`src/rtl/data_mem_fetch.sv`:
```
// Read engine: pulls a programmed number of 128-bit blocks from the data memory
// read port and streams them to the cipher core through a small output FIFO.
module data_mem_fetch #(
    parameter int unsigned DATA_W        = 128,
    parameter int unsigned CNT_W         = 5,
    parameter int unsigned BUF_DEPTH     = 2,
    parameter int unsigned SETTLE_CYCLES = 1
) (
    input  logic              clk,
    input  logic              reset,
    input  logic              start,
    input  logic [CNT_W-1:0]  num_blocks,
    input  logic              abort,
    input  logic [DATA_W-1:0] mem_data,
    input  logic [1:0]        mem_ptr_diff,
    output logic              mem_read_flag,
    output logic              mem_incr_read,
    output logic [DATA_W-1:0] out_data,
    output logic              out_valid,
    input  logic              out_ready,
    output logic              busy,
    output logic              done,
    output logic [CNT_W-1:0]  fetched
);

    localparam int unsigned PW = $clog2(BUF_DEPTH);
    localparam int unsigned SW = (SETTLE_CYCLES > 1) ? $clog2(SETTLE_CYCLES) : 1;
    localparam logic [SW-1:0] SETTLE_LAST = SW'(SETTLE_CYCLES - 1);
    localparam logic [PW:0]   FULL_FILL   = (PW+1)'(BUF_DEPTH);

    typedef enum logic [1:0] {IDLE, SETTLE, SAMPLE, DRAIN} state_t;

    state_t            state, state_nxt;
    logic [CNT_W-1:0]  blk_cnt;
    logic [SW-1:0]     settle_cnt;
    logic [DATA_W-1:0] buf_q [BUF_DEPTH];
    logic [PW-1:0]     rd_ptr, wr_ptr;
    logic [PW:0]       fill;
    logic              full, empty, capture, push, pop, settle_last, last_blk;

    assign full        = (fill == FULL_FILL);
    assign empty       = (fill == '0);
    assign out_valid   = !empty;
    assign out_data    = buf_q[rd_ptr];
    assign push        = capture;
    assign pop         = out_valid && out_ready;
    assign settle_last = (settle_cnt == SETTLE_LAST);
    assign last_blk    = ((fetched + CNT_W'(1)) == blk_cnt);

    always_ff @(posedge clk or negedge reset) begin
        if (!reset) state <= IDLE;
        else        state <= state_nxt;
    end

    always_comb begin
        state_nxt = state;
        unique case (state)
            IDLE:    if (start) state_nxt = (num_blocks == '0) ? DRAIN : SETTLE;
            SETTLE:  if (settle_last) state_nxt = SAMPLE;
            SAMPLE:  if (capture) state_nxt = last_blk ? DRAIN : SETTLE;
            DRAIN:   if (empty) state_nxt = IDLE;
            default: state_nxt = IDLE;
        endcase
        if (abort) state_nxt = IDLE;
    end

    // Capture needs a slot free before this cycle's pop; abort suppresses the pointer advance.
    always_comb begin
        capture       = (state == SAMPLE) && (mem_ptr_diff == 2'd2) && !full && !abort;
        mem_incr_read = capture;
        mem_read_flag = (state == SETTLE) || (state == SAMPLE);
        busy          = (state != IDLE);
        done          = (state == DRAIN) && empty && !abort;
    end

    always_ff @(posedge clk or negedge reset) begin
        if (!reset) begin
            blk_cnt    <= '0;
            fetched    <= '0;
            settle_cnt <= '0;
            rd_ptr     <= '0;
            wr_ptr     <= '0;
            fill       <= '0;
            for (int unsigned i = 0; i < BUF_DEPTH; i++) buf_q[i] <= '0;
        end else if (abort) begin
            fetched    <= '0;
            settle_cnt <= '0;
            rd_ptr     <= '0;
            wr_ptr     <= '0;
            fill       <= '0;
        end else begin
            if (state == IDLE && start) begin
                blk_cnt <= num_blocks;
                fetched <= '0;
            end
            if (state == SETTLE) settle_cnt <= settle_last ? '0 : settle_cnt + SW'(1);
            if (capture) fetched <= fetched + CNT_W'(1);
            if (push) begin
                buf_q[wr_ptr] <= mem_data;
                wr_ptr        <= wr_ptr + PW'(1);
            end
            if (pop) rd_ptr <= rd_ptr + PW'(1);
            case ({push, pop})
                2'b10:   fill <= fill + (PW+1)'(1);
                2'b01:   fill <= fill - (PW+1)'(1);
                default: fill <= fill;
            endcase
        end
    end

endmodule
```
`config.mk`:
```
export PLATFORM = ihp-sg13g2
export DESIGN_NAME = data_mem_fetch
export DESIGN_NICKNAME = d
export VERILOG_FILES = /design/src/rtl/data_mem_fetch.sv
export SDC_FILE = /design/constraint.sdc
export NUM_CORES = 1
export LEC_CHECK = 0
export BUFFER_PORTS_ARGS = -buffer_cell sg13g2_buf_2
export CAP_MARGIN = 20
export CORE_MARGIN = 17
export CORE_UTILIZATION = 35
export DETAILED_ROUTE_END_ITERATION = 8
export MAX_ROUTING_LAYER = Metal4
export SYNTH_ARGS = -nofsm -noshare
export SYNTH_HDL_FRONTEND = slang
export SYNTH_SLANG_ARGS = --single-unit
```
`constraint.sdc`:
```
create_clock -name clk -period 3.6 [get_ports clk]
set_input_delay 0.36 -clock clk [delete_from_list [all_inputs] [get_ports clk]]
set_output_delay 0.36 -clock clk [all_outputs]
set_load 0.02 [all_outputs]
```
==> metrics.csv, run 1 <==
stage;metric;value;unit
placement;hpwl;32.6;mm
cts;cts_tree;done;
sta;setup_tns;0;ns
power_and_ir_drop;power_density;387;nW/um^2
finish;n_fill_cell;3619;
routing;drtPass1Iterations;4;
critical_path;cp_max_fo;8;
cts;numCtsBuffers;43;
synthesis;synth_commonest_cells;mux2_1, dfrbpq_1, buf_16;
critical_path;crit_path_end_kind;primary output;
synthesis;netlist-cell-type-count;28;
synthesis;synth_warnings;1;
sta;fin_crit;2.12;ns
synthesis;netlist_area;22600;um^2
run;cap_violations;0;
global_route;grt_pass1_vias;8556;
routing;drt-metal2-wl;21.8;mm
synthesis;syn_inst;793;
global_route;grt_usage;9.03;%
cts;hold_buffers;0;
routing;drt_wl_total;42.1;mm
synthesis;synthFlopType;dfrbpq_1;
critical_path;reg2reg_to;buf_q[143];
floorplan;placementRows;66;
cts;postCtsSetupBuffers;0;
routing;metal4_length;185;um
finish;area_growth;17.4;%
global_route;antenna_found_initial;0;
sta;drv_fanout;0;
synthesis;yosysMostFrequentCell;mux2_1;
floorplan;coreArea;63300;um^2
sta;final-max-slew-violation-count;0;
cts;path_clk_slew;0.03;ns
cts;insertion_delay;0.30;ns
critical_path;r2r_cells;7;
worst_hold_path;min_to;state[0];
worst_hold_path;min_from;abort;
critical_path;crit_type;reg2out;
finish;num_antenna_cells;0;
cts;cts_buffer_depth;3;
routing;routedWlPerCell;35.6;um
sta;max_slew_margin;87.3;%
cts;clockRootBuffer;buf_8;
power_and_ir_drop;irDropWorstVdd;0.00381;V
finish;final_nets;1317;
floorplan;nWellTaps;0;
floorplan;dieArea;83100;um^2
finish;finalInstanceArea;26600;um^2
synthesis;ys_ff_latch;272;
run_status;status;finished, final reports clean;
critical_path;crit_required;3.24;ns
placement;port_buffers;277;
global_route;grt_first_pass_wirelength;64.0;mm
floorplan;die_w;288;um
routing;via_per_inst;6.18;
global_route;grt.overflow.total;0;
finish;drive_gt1_share;28.3;%
synthesis;synth_area_leader_cell;dfrbpq_1;
cts;htreeDepth;3;
synthesis;yosysTopAreaCellShare;58.9;%
cts;ctsResizeCount;0;
floorplan;ios;278;
synthesis;synth_area_leaders;dfrbpq_1, mux2_1, buf_16;
placement;gp_congestion;0.696;
sta;worst_pin_slew;0.318;ns
synthesis;syn_avg_cell_area;28.5;um^2
sta;worst_clock_skew;0.00794;ns
sta;report.final.setup_viol;0;
placement;dp.cells;1132;
power_and_ir_drop;p_leak;2510;nW
critical_path;r2r-start;state[1];
placement;dpl_cell_area;24500;um^2
worst_hold_path;hold_depth;2;
sta;fmax;471;MHz
routing;vias;7296;
global_route;grt_start_max_net_pins;9;
worst_hold_path;min_path_type;in2reg;
sta;hold_viol_final;0;
critical_path;arrival;1.76;ns
critical_path;r2r_setup_slack;1.65;ns
sta;layout_worst_path_cycle_share;59.0;%
routing;ant_nets;0;
routing;dr_wl_metal3;20.1;mm
synthesis;syn_nets;933;
finish;stdcell_count;1181;
cts;clock_sinks;272;
routing;remaining_drc_errors;0;
sta;grt_setup_unrepaired;false;
synthesis;ys_seq_area_share;58.9;%
critical_path;critPathLaunchType;flop;
routing;drt_iter0_markers;269;
floorplan;die_height;288;um
floorplan;start_util;35.7;%
finish;fin_util;41.9;%
==> through the flow <==
step / setup WS [ns] / power (mW) / hold slack, ns
after floorplan: 2.11 / 6.79 / 0.299
after global placement: 1.42 / 7.64 / 0.308
after detailed placement: 1.36 / 7.65 / 0.309
after CTS: 1.36 / 10.4 / 0.183
after global routing: 1.26 / 10.7 / 0.185
final: 1.48 / 10.3 / 0.212
==> kinds of logic (layout without fill, tap and decap cells) <==
group	after synthesis	after routing	share of synthesized area [%]
AOI/OAI and AO/OA	22	22	0.994
muxes	391	391	31.4
xor gates and xnor gates	9	9	0.577
buffers and inverters	60	448	6.58
DFF	272	272	58.9
and+or+nand+nor	39	39	1.60
==> power by group <==
part	internal, mW	switching, mW
logic	1.11	0.982
registers	5.23	0.264
clock network	1.79	0.903
==> critical path, stage by stage, from the launching register on <==
cell	delay, ns
dfrbpq_1	0.38
buf_1	0.26
buf_1	0.24
buf_1	0.25
mux2_1	0.22
buf_2	0.11
==> state kept, by name, summed over array words and instances, names as in the netlist <==
name,cells
buf_q,256
fill,2
fetched,5
blk_cnt,5
wr_ptr,1
state,2
rd_ptr,1
==> worst max path at each step <==
stage	start	endpoint	slack (ns)
after CTS	rd_ptr	out_data[72]	1.36
after floorplan	abort	buf_q[128]	2.11
after global placement	abort	buf_q[224]	1.42
after detailed placement	abort	buf_q[219]	1.36
after global routing	rd_ptr	out_data[72]	1.26
final	rd_ptr	out_data[72]	1.48
==> final cells by class <==
type	count	area (um^2)	area share [%]
sequential	272	13300	50.2
inverter	8	56.2	0.212
clock buffer	49	2030	7.63
timing repair buffer	391	3350	12.6
multi-input combinational	461	7810	29.4
==> placed cells by master, fill, tap and decap left out <==
cell and count:
mux2_1 391, buf_2 281, dfrbpq_1 272, buf_1 110, buf_16 40, o21ai_1 11
buf_8 9, nor2_1 7, inv_1 7, xnor2_1 7, nor3_1 6, nand2_1 6
a21o_1 5, a21oi_1 4, or2_1 3, nor2b_1 3, nand2b_1 2, or4_1 2
xor2_1 2, and3_1 2, nor4_1 2, nand3_1 2, nand2b_2 1, inv_8 1
nor2_2 1, nand2_2 1, and2_1 1, a22oi_1 1, a221oi_1 1
==> per-layer routing <==
metal   part of all wire, %  vias up  GRT usage [%]
Metal1                    -     3839              -
Metal5                    0        -              -
Metal2                   52     3422           15.2
Metal4                 0.44        0              0
Metal3                   48       35           11.3
Note: power is estimated with default switching activity, not from simulation.
==> inputs of run 2 (changes only) <==
--- a/config.mk
+++ b/config.mk
@@ -5,6 +5,7 @@
 export SDC_FILE = /design/constraint.sdc
 export NUM_CORES = 1
 export LEC_CHECK = 0
+export ABC_AREA = 1
 export BUFFER_PORTS_ARGS = -buffer_cell sg13g2_buf_2
 export CAP_MARGIN = 20
 export CORE_MARGIN = 17
==> constraint.sdc (replaced) <==
create_clock -name clk -period 1.8 [get_ports clk]
set_input_delay 0.18 -clock clk [delete_from_list [all_inputs] [get_ports clk]]
set_output_delay 0.18 -clock clk [all_outputs]
set_load 0.02 [all_outputs]
==> run 2 against run 1 <==
Sequential cell count stayed put; synthesized area is 9.7% higher; highest routed layer unchanged; utilization is 1.2 points lower; die area is 8.5% higher.
==> metrics.csv, run 2 <==
stage;metric;value;unit;change
routing;via_per_inst;5.71;;was 6.18
sta;setup_tns;0;ns;unchanged
sta;fmax;638;MHz;
synthesis;ys_seq_area_share;53.7;%;was 58.9%
synthesis;synthFlopType;dfrbpq_1;;unchanged
finish;largest-register;buf_q;;unchanged
synthesis;ys_ff_latch;272;;unchanged
cts;insertion_delay;0.31;ns;was 0.30 ns
cts;cts_tree;done;;unchanged
power_and_ir_drop;p_leak;2750;nW;was 2510 nW
placement;hpwl;37.2;mm;was 32.6 mm
placement;dp.cells;1600;;was 1,132
synthesis;synth_warnings;1;;unchanged
floorplan;ios;278;;unchanged
global_route;grt_usage;9.26;%;was 9.03%
finish;num_antenna_cells;0;;unchanged
routing;drtPass1Iterations;4;;unchanged
synthesis;syn_avg_cell_area;20.3;um^2;was 28.5 um^2
run_status;status;finished, final reports clean;;unchanged
worst_hold_path;min_to;buf_q[239];;was state[0]
critical_path;crit_path_end_kind;primary output;;unchanged
finish;stdcell_count;1650;;was 1,181
cts;ctsResizeCount;0;;unchanged
critical_path;cpMostUsedCell;buf_1;;unchanged
cts;path_clk_slew;0.03;ns;about the same
finish;layout_commonest_cell;buf_2;;was mux2_1
finish;top_regs;buf_q (256), blk_cnt (5), fetched (5);;unchanged
cts;clockRootBuffer;buf_8;;unchanged
cts;htreeDepth;3;;unchanged
global_route;grt_first_pass_wirelength;72.3;mm;was 64.0 mm
synthesis;synth_area_leader_cell;dfrbpq_1;;unchanged
critical_path;setup.worst_path.start;rd_ptr;;unchanged
sta;worst_clock_skew;0.0122;ns;was 0.00794 ns
routing;vias;9421;;was 7,296
power_and_ir_drop;swShare;22.9;%;was 20.9%
cts;cts_buffer_depth;3;;unchanged
floorplan;nWellTaps;0;;unchanged
sta;drv_fanout;0;;unchanged
synthesis;synth_area_leaders;dfrbpq_1, nand2_2, o21ai_1;;was dfrbpq_1, mux2_1, buf_16
cts;hold_buffers;1;;was 0
routing;ant_nets;0;;unchanged
placement;gp_congestion;0.721;;was 0.696
power_and_ir_drop;clkPwrFrac;26.0;%;was 26.2%
cts;numCtsBuffers;43;;unchanged
global_route;antenna_found_initial;0;;unchanged
finish;final_nets;1786;;was 1,317
floorplan;die_height;300;um;was 288 um
critical_path;reg2reg_to;buf_q[20];;was buf_q[143]
critical_path;cp_slowest_stage_delay;0.24;ns;was 0.38 ns
sta;layout_worst_path_cycle_share;87.1;%;
sta;fin_crit;1.57;ns;
floorplan;dieArea;90200;um^2;was 83,100 um^2
run;cap_violations;0;;unchanged
finish;multi_input_area;8120;um^2;was 7810 um^2
floorplan;die_w;300;um;was 288 um
cts;postCtsSetupBuffers;0;;unchanged
routing;drt_iter0_markers;390;;was 269
routing;routedWlPerCell;28.5;um;was 35.6 um
critical_path;r2r_setup_slack;0.30;ns;was 1.65 ns
synthesis;yosysMostFrequentCell;dfrbpq_1;;was mux2_1
sta;report.final.setup_viol;0;;unchanged
placement;port_buffers;277;;unchanged
critical_path;cp_max_fo;7;;was 8
critical_path;r2r-start;state[0];;was state[1]
floorplan;placementRows;69;;was 66
finish;layout_common_cells;buf_2, dfrbpq_1, o21ai_1;;was mux2_1, buf_2, dfrbpq_1
sta;hold_viol_final;0;;unchanged
synthesis;syn_nets;1365;;was 933
finish;seqCellArea;13300;um^2;unchanged
power_and_ir_drop;irDropWorstVdd;0.0143;V;was 0.00381 V
finish;n_fill_cell;4208;;was 3,619
critical_path;crit_type;reg2out;;unchanged
floorplan;start_util;35.8;%;was 35.7%
cts;clock_sinks;272;;unchanged
critical_path;r2r_cells;10;;was 7
sta;max_slew_margin;89.5;%;was 87.3%
sta;grt_setup_unrepaired;false;;unchanged
global_route;grt.overflow.total;0;;unchanged
worst_hold_path;min_from;mem_data[111];;was abort
synthesis;netlist-cell-type-count;24;;was 28
worst_hold_path;min_path_type;in2reg;;unchanged
worst_hold_path;hold_depth;3;;was 2
finish;area_growth;13.8;%;was 17.4%
sta;final-max-slew-violation-count;0;;unchanged
critical_path;arrival;1.39;ns;was 1.76 ns
global_route;grt_start_max_net_pins;9;;unchanged
power_and_ir_drop;seq_power_share;51.9;%;was 53.4%
power_and_ir_drop;p_comb_share;22.2;%;was 20.4%
routing;drt_wl_total;47.0;mm;was 42.1 mm
sta;worst_pin_slew;0.262;ns;was 0.318 ns
synthesis;yosysTopAreaCellShare;53.7;%;was 58.9%
finish;drive_gt1_share;35.8;%;was 28.3%
power_and_ir_drop;intPower;16.0;mW;was 8.13 mW
critical_path;slowest_stage;buf_1;;was dfrbpq_1
critical_path;path_cells;buf_8, buf_1, buf_1, mux2_1, buf_2;;was buf_1, buf_1, buf_1, mux2_1, buf_2
floorplan;coreArea;69400;um^2;was 63,300 um^2
critical_path;critPathLaunchType;flop;;unchanged
synthesis;synth_commonest_cells;dfrbpq_1, o21ai_1, nand2_2;;was mux2_1, dfrbpq_1, buf_16
synthesis;syn_inst;1225;;was 793
synthesis;netlist_area;24800;um^2;was 22,600 um^2
global_route;grt_pass1_vias;10600;;was 8,556
power_and_ir_drop;switching_power;4.77;mW;was 2.15 mW
power_and_ir_drop;power_density;735;nW/um^2;was 387 nW/um^2
finish;largest_register_ff_count;256;;unchanged
critical_path;crit_required;1.62;ns;was 3.24 ns
routing;remaining_drc_errors;0;;unchanged
[run 2: worst max-delay path by stage]
| stage | endpoint | cells after the start |
|---|---|---|
| after floorplan | buf_q[128] | 11 |
| after global placement | buf_q[24] | 9 |
| after detailed placement | buf_q[20] | 9 |
| after CTS | out_data[89] | 5 |
| after global routing | out_data[89] | 5 |
| final | out_data[89] | 5 |
[run 2: final cells by class]
cell class	count	share of cell area, %
Sequential cell	272	47.2
Multi-Input combinational cell	728	28.8
Inverter	148	2.92
Clock buffer	49	7.17
Timing Repair Buffer	453	14.0
[run 2: logic make-up after synthesis]
| group | after synthesis | synth area share, % |
|---|---|---|
| simple gates | 317 | 12.8 |
| compound gates | 277 | 10.2 |
| flops | 272 | 53.7 |
| buf+inv | 225 | 13.6 |
| mux | 130 | 9.51 |
| xor+xnor | 4 | 0.234 |
[run 2: critical path: cells and delay by family, from the launching register on]
kind / cells / cell delay, ns
flip-flops: 1 / 0.20
multiplexers: 1 / 0.22
buffers and inverters: 4 / 0.66
[run 2: power groups by stage]
stage | sequential (mW) | combinational (mW) | clock [mW]
after global routing | 10.9 | 5.01 | 5.69
after CTS | 10.8 | 4.68 | 5.48
final | 10.8 | 4.60 | 5.39
after global placement | 10.8 | 4.61 | 0
after detailed placement | 10.8 | 4.65 | 0
after floorplan | 10.7 | 3.09 | 0
[run 2: per-layer routing]
metal / track usage [%] / up-vias / wire (um)
Metal1: - / 5040 / -
Metal2: 15.3 / 4314 / 24000
Metal3: 11.8 / 67 / 22700
Metal4: 0.0377 / 0 / 385
Metal5: - / - / 0
[run 2: stage by stage]
stage                     util [%]  hold WS (ns)  setup WS (ns)  total power [mW]  area, um^2
after global placement        37.8         0.277          0.343              15.4       26200
final                         40.7        0.0640          0.233              20.8       28200
after global routing          40.7        0.0134         0.0628              21.6       28200
after detailed placement      37.8         0.280          0.321              15.5       26200
after floorplan                  -         0.261          0.676              13.8       24800
after CTS                     40.7        0.0230          0.148              20.9       28200
==> inputs of run 3 (changes only) <==
--- a/config.mk
+++ b/config.mk
@@ -7,10 +7,11 @@
 export LEC_CHECK = 0
 export ABC_AREA = 1
 export BUFFER_PORTS_ARGS = -buffer_cell sg13g2_buf_2
-export CAP_MARGIN = 20
 export CORE_MARGIN = 17
 export CORE_UTILIZATION = 35
+export CTS_BUF_LIST = sg13g2_buf_2 sg13g2_buf_4 sg13g2_buf_8
 export DETAILED_ROUTE_END_ITERATION = 8
+export GPL_TIMING_DRIVEN = 0
 export MAX_ROUTING_LAYER = Metal4
 export SYNTH_ARGS = -nofsm -noshare
 export SYNTH_HDL_FRONTEND = slang
==> run 3 against run 2 <==
Via count increased by 3.9%; die area unchanged; cell count increased by 1.3%; sequential cell count unchanged; routed wire length increased by 19%; critical path depth increased by 8; clock skew decreased by 0.0045 ns; largest cell class unchanged.
==> metrics.csv, run 3 (synthesis gave the netlist of run 2 again) <==
stage;metric;value;unit;change
routing;drtPass1Iterations;4;;unchanged
floorplan;ios;278;;unchanged
finish;seqCellArea;13300;um^2;about the same
global_route;grt_first_pass_wirelength;83.0;mm;was 72.3 mm
worst_hold_path;hold_depth;3;;unchanged
sta;layout_worst_path_cycle_share;92.2;%;was 87.1%
worst_hold_path;min_path_type;in2reg;;unchanged
critical_path;critPathLaunchType;flop;;unchanged
floorplan;die_w;300;um;unchanged
run;cap_violations;0;;unchanged
finish;multi_input_area;8120;um^2;unchanged
cts;cts_tree;done;;unchanged
finish;layout_commonest_cell;buf_2;;unchanged
sta;fmax;602;MHz;was 638 MHz
placement;pre_cts_ws;-0.548;ns;was 0.321 ns
finish;layout_common_cells;buf_2, dfrbpq_1, o21ai_1;;unchanged
floorplan;dieArea;90200;um^2;unchanged
sta;fin_hold_ws;0.0649;ns;was 0.0640 ns
critical_path;r2r_cells;13;;was 10
global_route;antenna_found_initial;0;;unchanged
finish;stdcell_count;1672;;was 1,650
sta;report.final.setup_viol;0;;unchanged
finish;num_antenna_cells;0;;unchanged
sta;timing.final.ws_setup;0.140;ns;was 0.233 ns
routing;drt_iter0_markers;409;;was 390
routing;vias;9786;;was 9,421
critical_path;crit_path_end_kind;flop;;was primary output
run_status;status;finished, final reports clean;;unchanged
cts;cts_buffer_depth;3;;unchanged
cts;path_clk_slew;0.03;ns;about the same
placement;hpwl;44.3;mm;was 37.2 mm
finish;final_nets;1808;;was 1,786
floorplan;nWellTaps;0;;unchanged
critical_path;crit_required;1.96;ns;was 1.62 ns
cts;clock_sinks;272;;unchanged
sta;worst_clock_skew;0.00772;ns;was 0.0122 ns
sta;hold_viol_final;0;;unchanged
global_route;grt.overflow.total;0;;unchanged
power_and_ir_drop;irDropWorstVdd;0.0139;V;was 0.0143 V
sta;worst_pin_slew;0.329;ns;was 0.262 ns
floorplan;coreArea;69400;um^2;unchanged
global_route;grt_start_max_net_pins;9;;unchanged
cts;numCtsBuffers;43;;unchanged
floorplan;die_height;300;um;unchanged
finish;n_fill_cell;4151;;was 4,208
cts;clockRootBuffer;buf_8;;unchanged
routing;remaining_drc_errors;0;;unchanged
sta;final-max-slew-violation-count;0;;unchanged
finish;drive_gt1_share;38.7;%;was 35.8%
power_and_ir_drop;power_density;651;nW/um^2;was 735 nW/um^2
critical_path;setup.worst_path.start;state[0];;was rd_ptr
placement;dp.cells;1623;;was 1,600
placement;port_buffers;277;;unchanged
worst_hold_path;min_from;num_blocks[3];;was mem_data[111]
floorplan;start_util;35.8;%;unchanged
global_route;grt_pass1_vias;11000;;was 10,600
placement;gp_congestion;0.708;;was 0.721
placement;dpl_cell_area;28200;um^2;was 26,200 um^2
sta;grt_setup_unrepaired;false;;unchanged
power_and_ir_drop;p_leak;2700;nW;was 2750 nW
critical_path;r2r-start;state[0];;unchanged
sta;drv_fanout;0;;unchanged
sta;max_slew_margin;86.9;%;was 89.5%
finish;top_regs;buf_q (256), blk_cnt (5), fetched (5);;unchanged
finish;area_growth;18.7;%;was 13.8%
cts;insertion_delay;0.30;ns;was 0.31 ns
routing;via_per_inst;5.85;;was 5.71
global_route;grt_usage;11.1;%;was 9.26%
sta;fin_crit;1.66;ns;was 1.57 ns
routing;drt_wl_total;55.9;mm;was 47.0 mm
critical_path;arrival;1.82;ns;was 1.39 ns
finish;largest-register;buf_q;;unchanged
cts;htreeDepth;3;;unchanged
routing;ant_nets;0;;unchanged
power_and_ir_drop;power.total;19.2;mW;was 20.8 mW
finish;largest_register_ff_count;256;;unchanged
routing;routedWlPerCell;33.4;um;was 28.5 um
floorplan;placementRows;69;;unchanged
critical_path;crit_type;reg2reg;;was reg2out
critical_path;cp_max_fo;8;;was 7
finish;finalInstanceArea;29500;um^2;was 28,200 um^2
## run 3: cell count changes in the layout (fill, tap and decap cells not counted), sizes merged
cell,before,now
dlygate4sd3,1,0
buf,501,524
## run 3: worst max-delay path: stages, from the launching register on
cell and delay [ns]:
dfrbpq_1 0.20, buf_16 0.09, inv_4 0.02, nand2_2 0.07, a21oi_2 0.08, nand2_2 0.11
inv_8 0.05, nand2_2 0.06, buf_8 0.10, buf_16 0.08, buf_4 0.18, buf_16 0.13
buf_1 0.19, o21ai_1 0.14
## run 3: final cells by class
class / instances / area share (%)
plain buffers: 76 / 8.64
clock buffers: 49 / 3.92
inverters: 148 / 2.80
multi-input cells: 728 / 27.6
flip-flops and latches: 272 / 45.2
repair buffers: 399 / 11.8
## run 3: final timing paths
| kind | slack, ns | to |
|---|---|---|
| worst max-delay path | 0.14 | buf_q[212] |
| worst min-delay path | 0.06 | blk_cnt[3] |
| worst max register to register | 0.14 | buf_q[212] |
| worst min register to register | 0.29 | buf_q[16] |
| max in group asynchronous | 0.55 | buf_q[67] |
| min in group asynchronous | 0.33 | rd_ptr |
## run 3: per-stage QoR
step / utilization, % / TNS (ns)
global route: 42.5 / 0
finish: 42.5 / 0
floorplan: - / 0
CTS: 42.5 / 0
detailed placement: 40.7 / -80.16
global placement: 39.4 / -511.10
## run 3: routing by layer
layer / up-vias / routed length [um] / track usage (%)
Metal1: 5093 / - / -
Metal2: 4608 / 28900 / 18.9
Metal3: 85 / 26300 / 13.7
Metal4: 0 / 807 / 0.0707
Metal5: - / 0 / -
## run 3: where the power goes
part | internal (mW) | total (mW) | switching (mW)
Sequential | 10.2 | 10.7 | 0.571
Clock | 2.00 | 3.56 | 1.55
Combinational | 2.38 | 4.87 | 2.49
## run 3: repair_timing
action,4_1_cts,5_1_grt
setup buffers,1,0
hold buffers,0,0
resized for setup,30,3
setup endpoints to repair,274,68
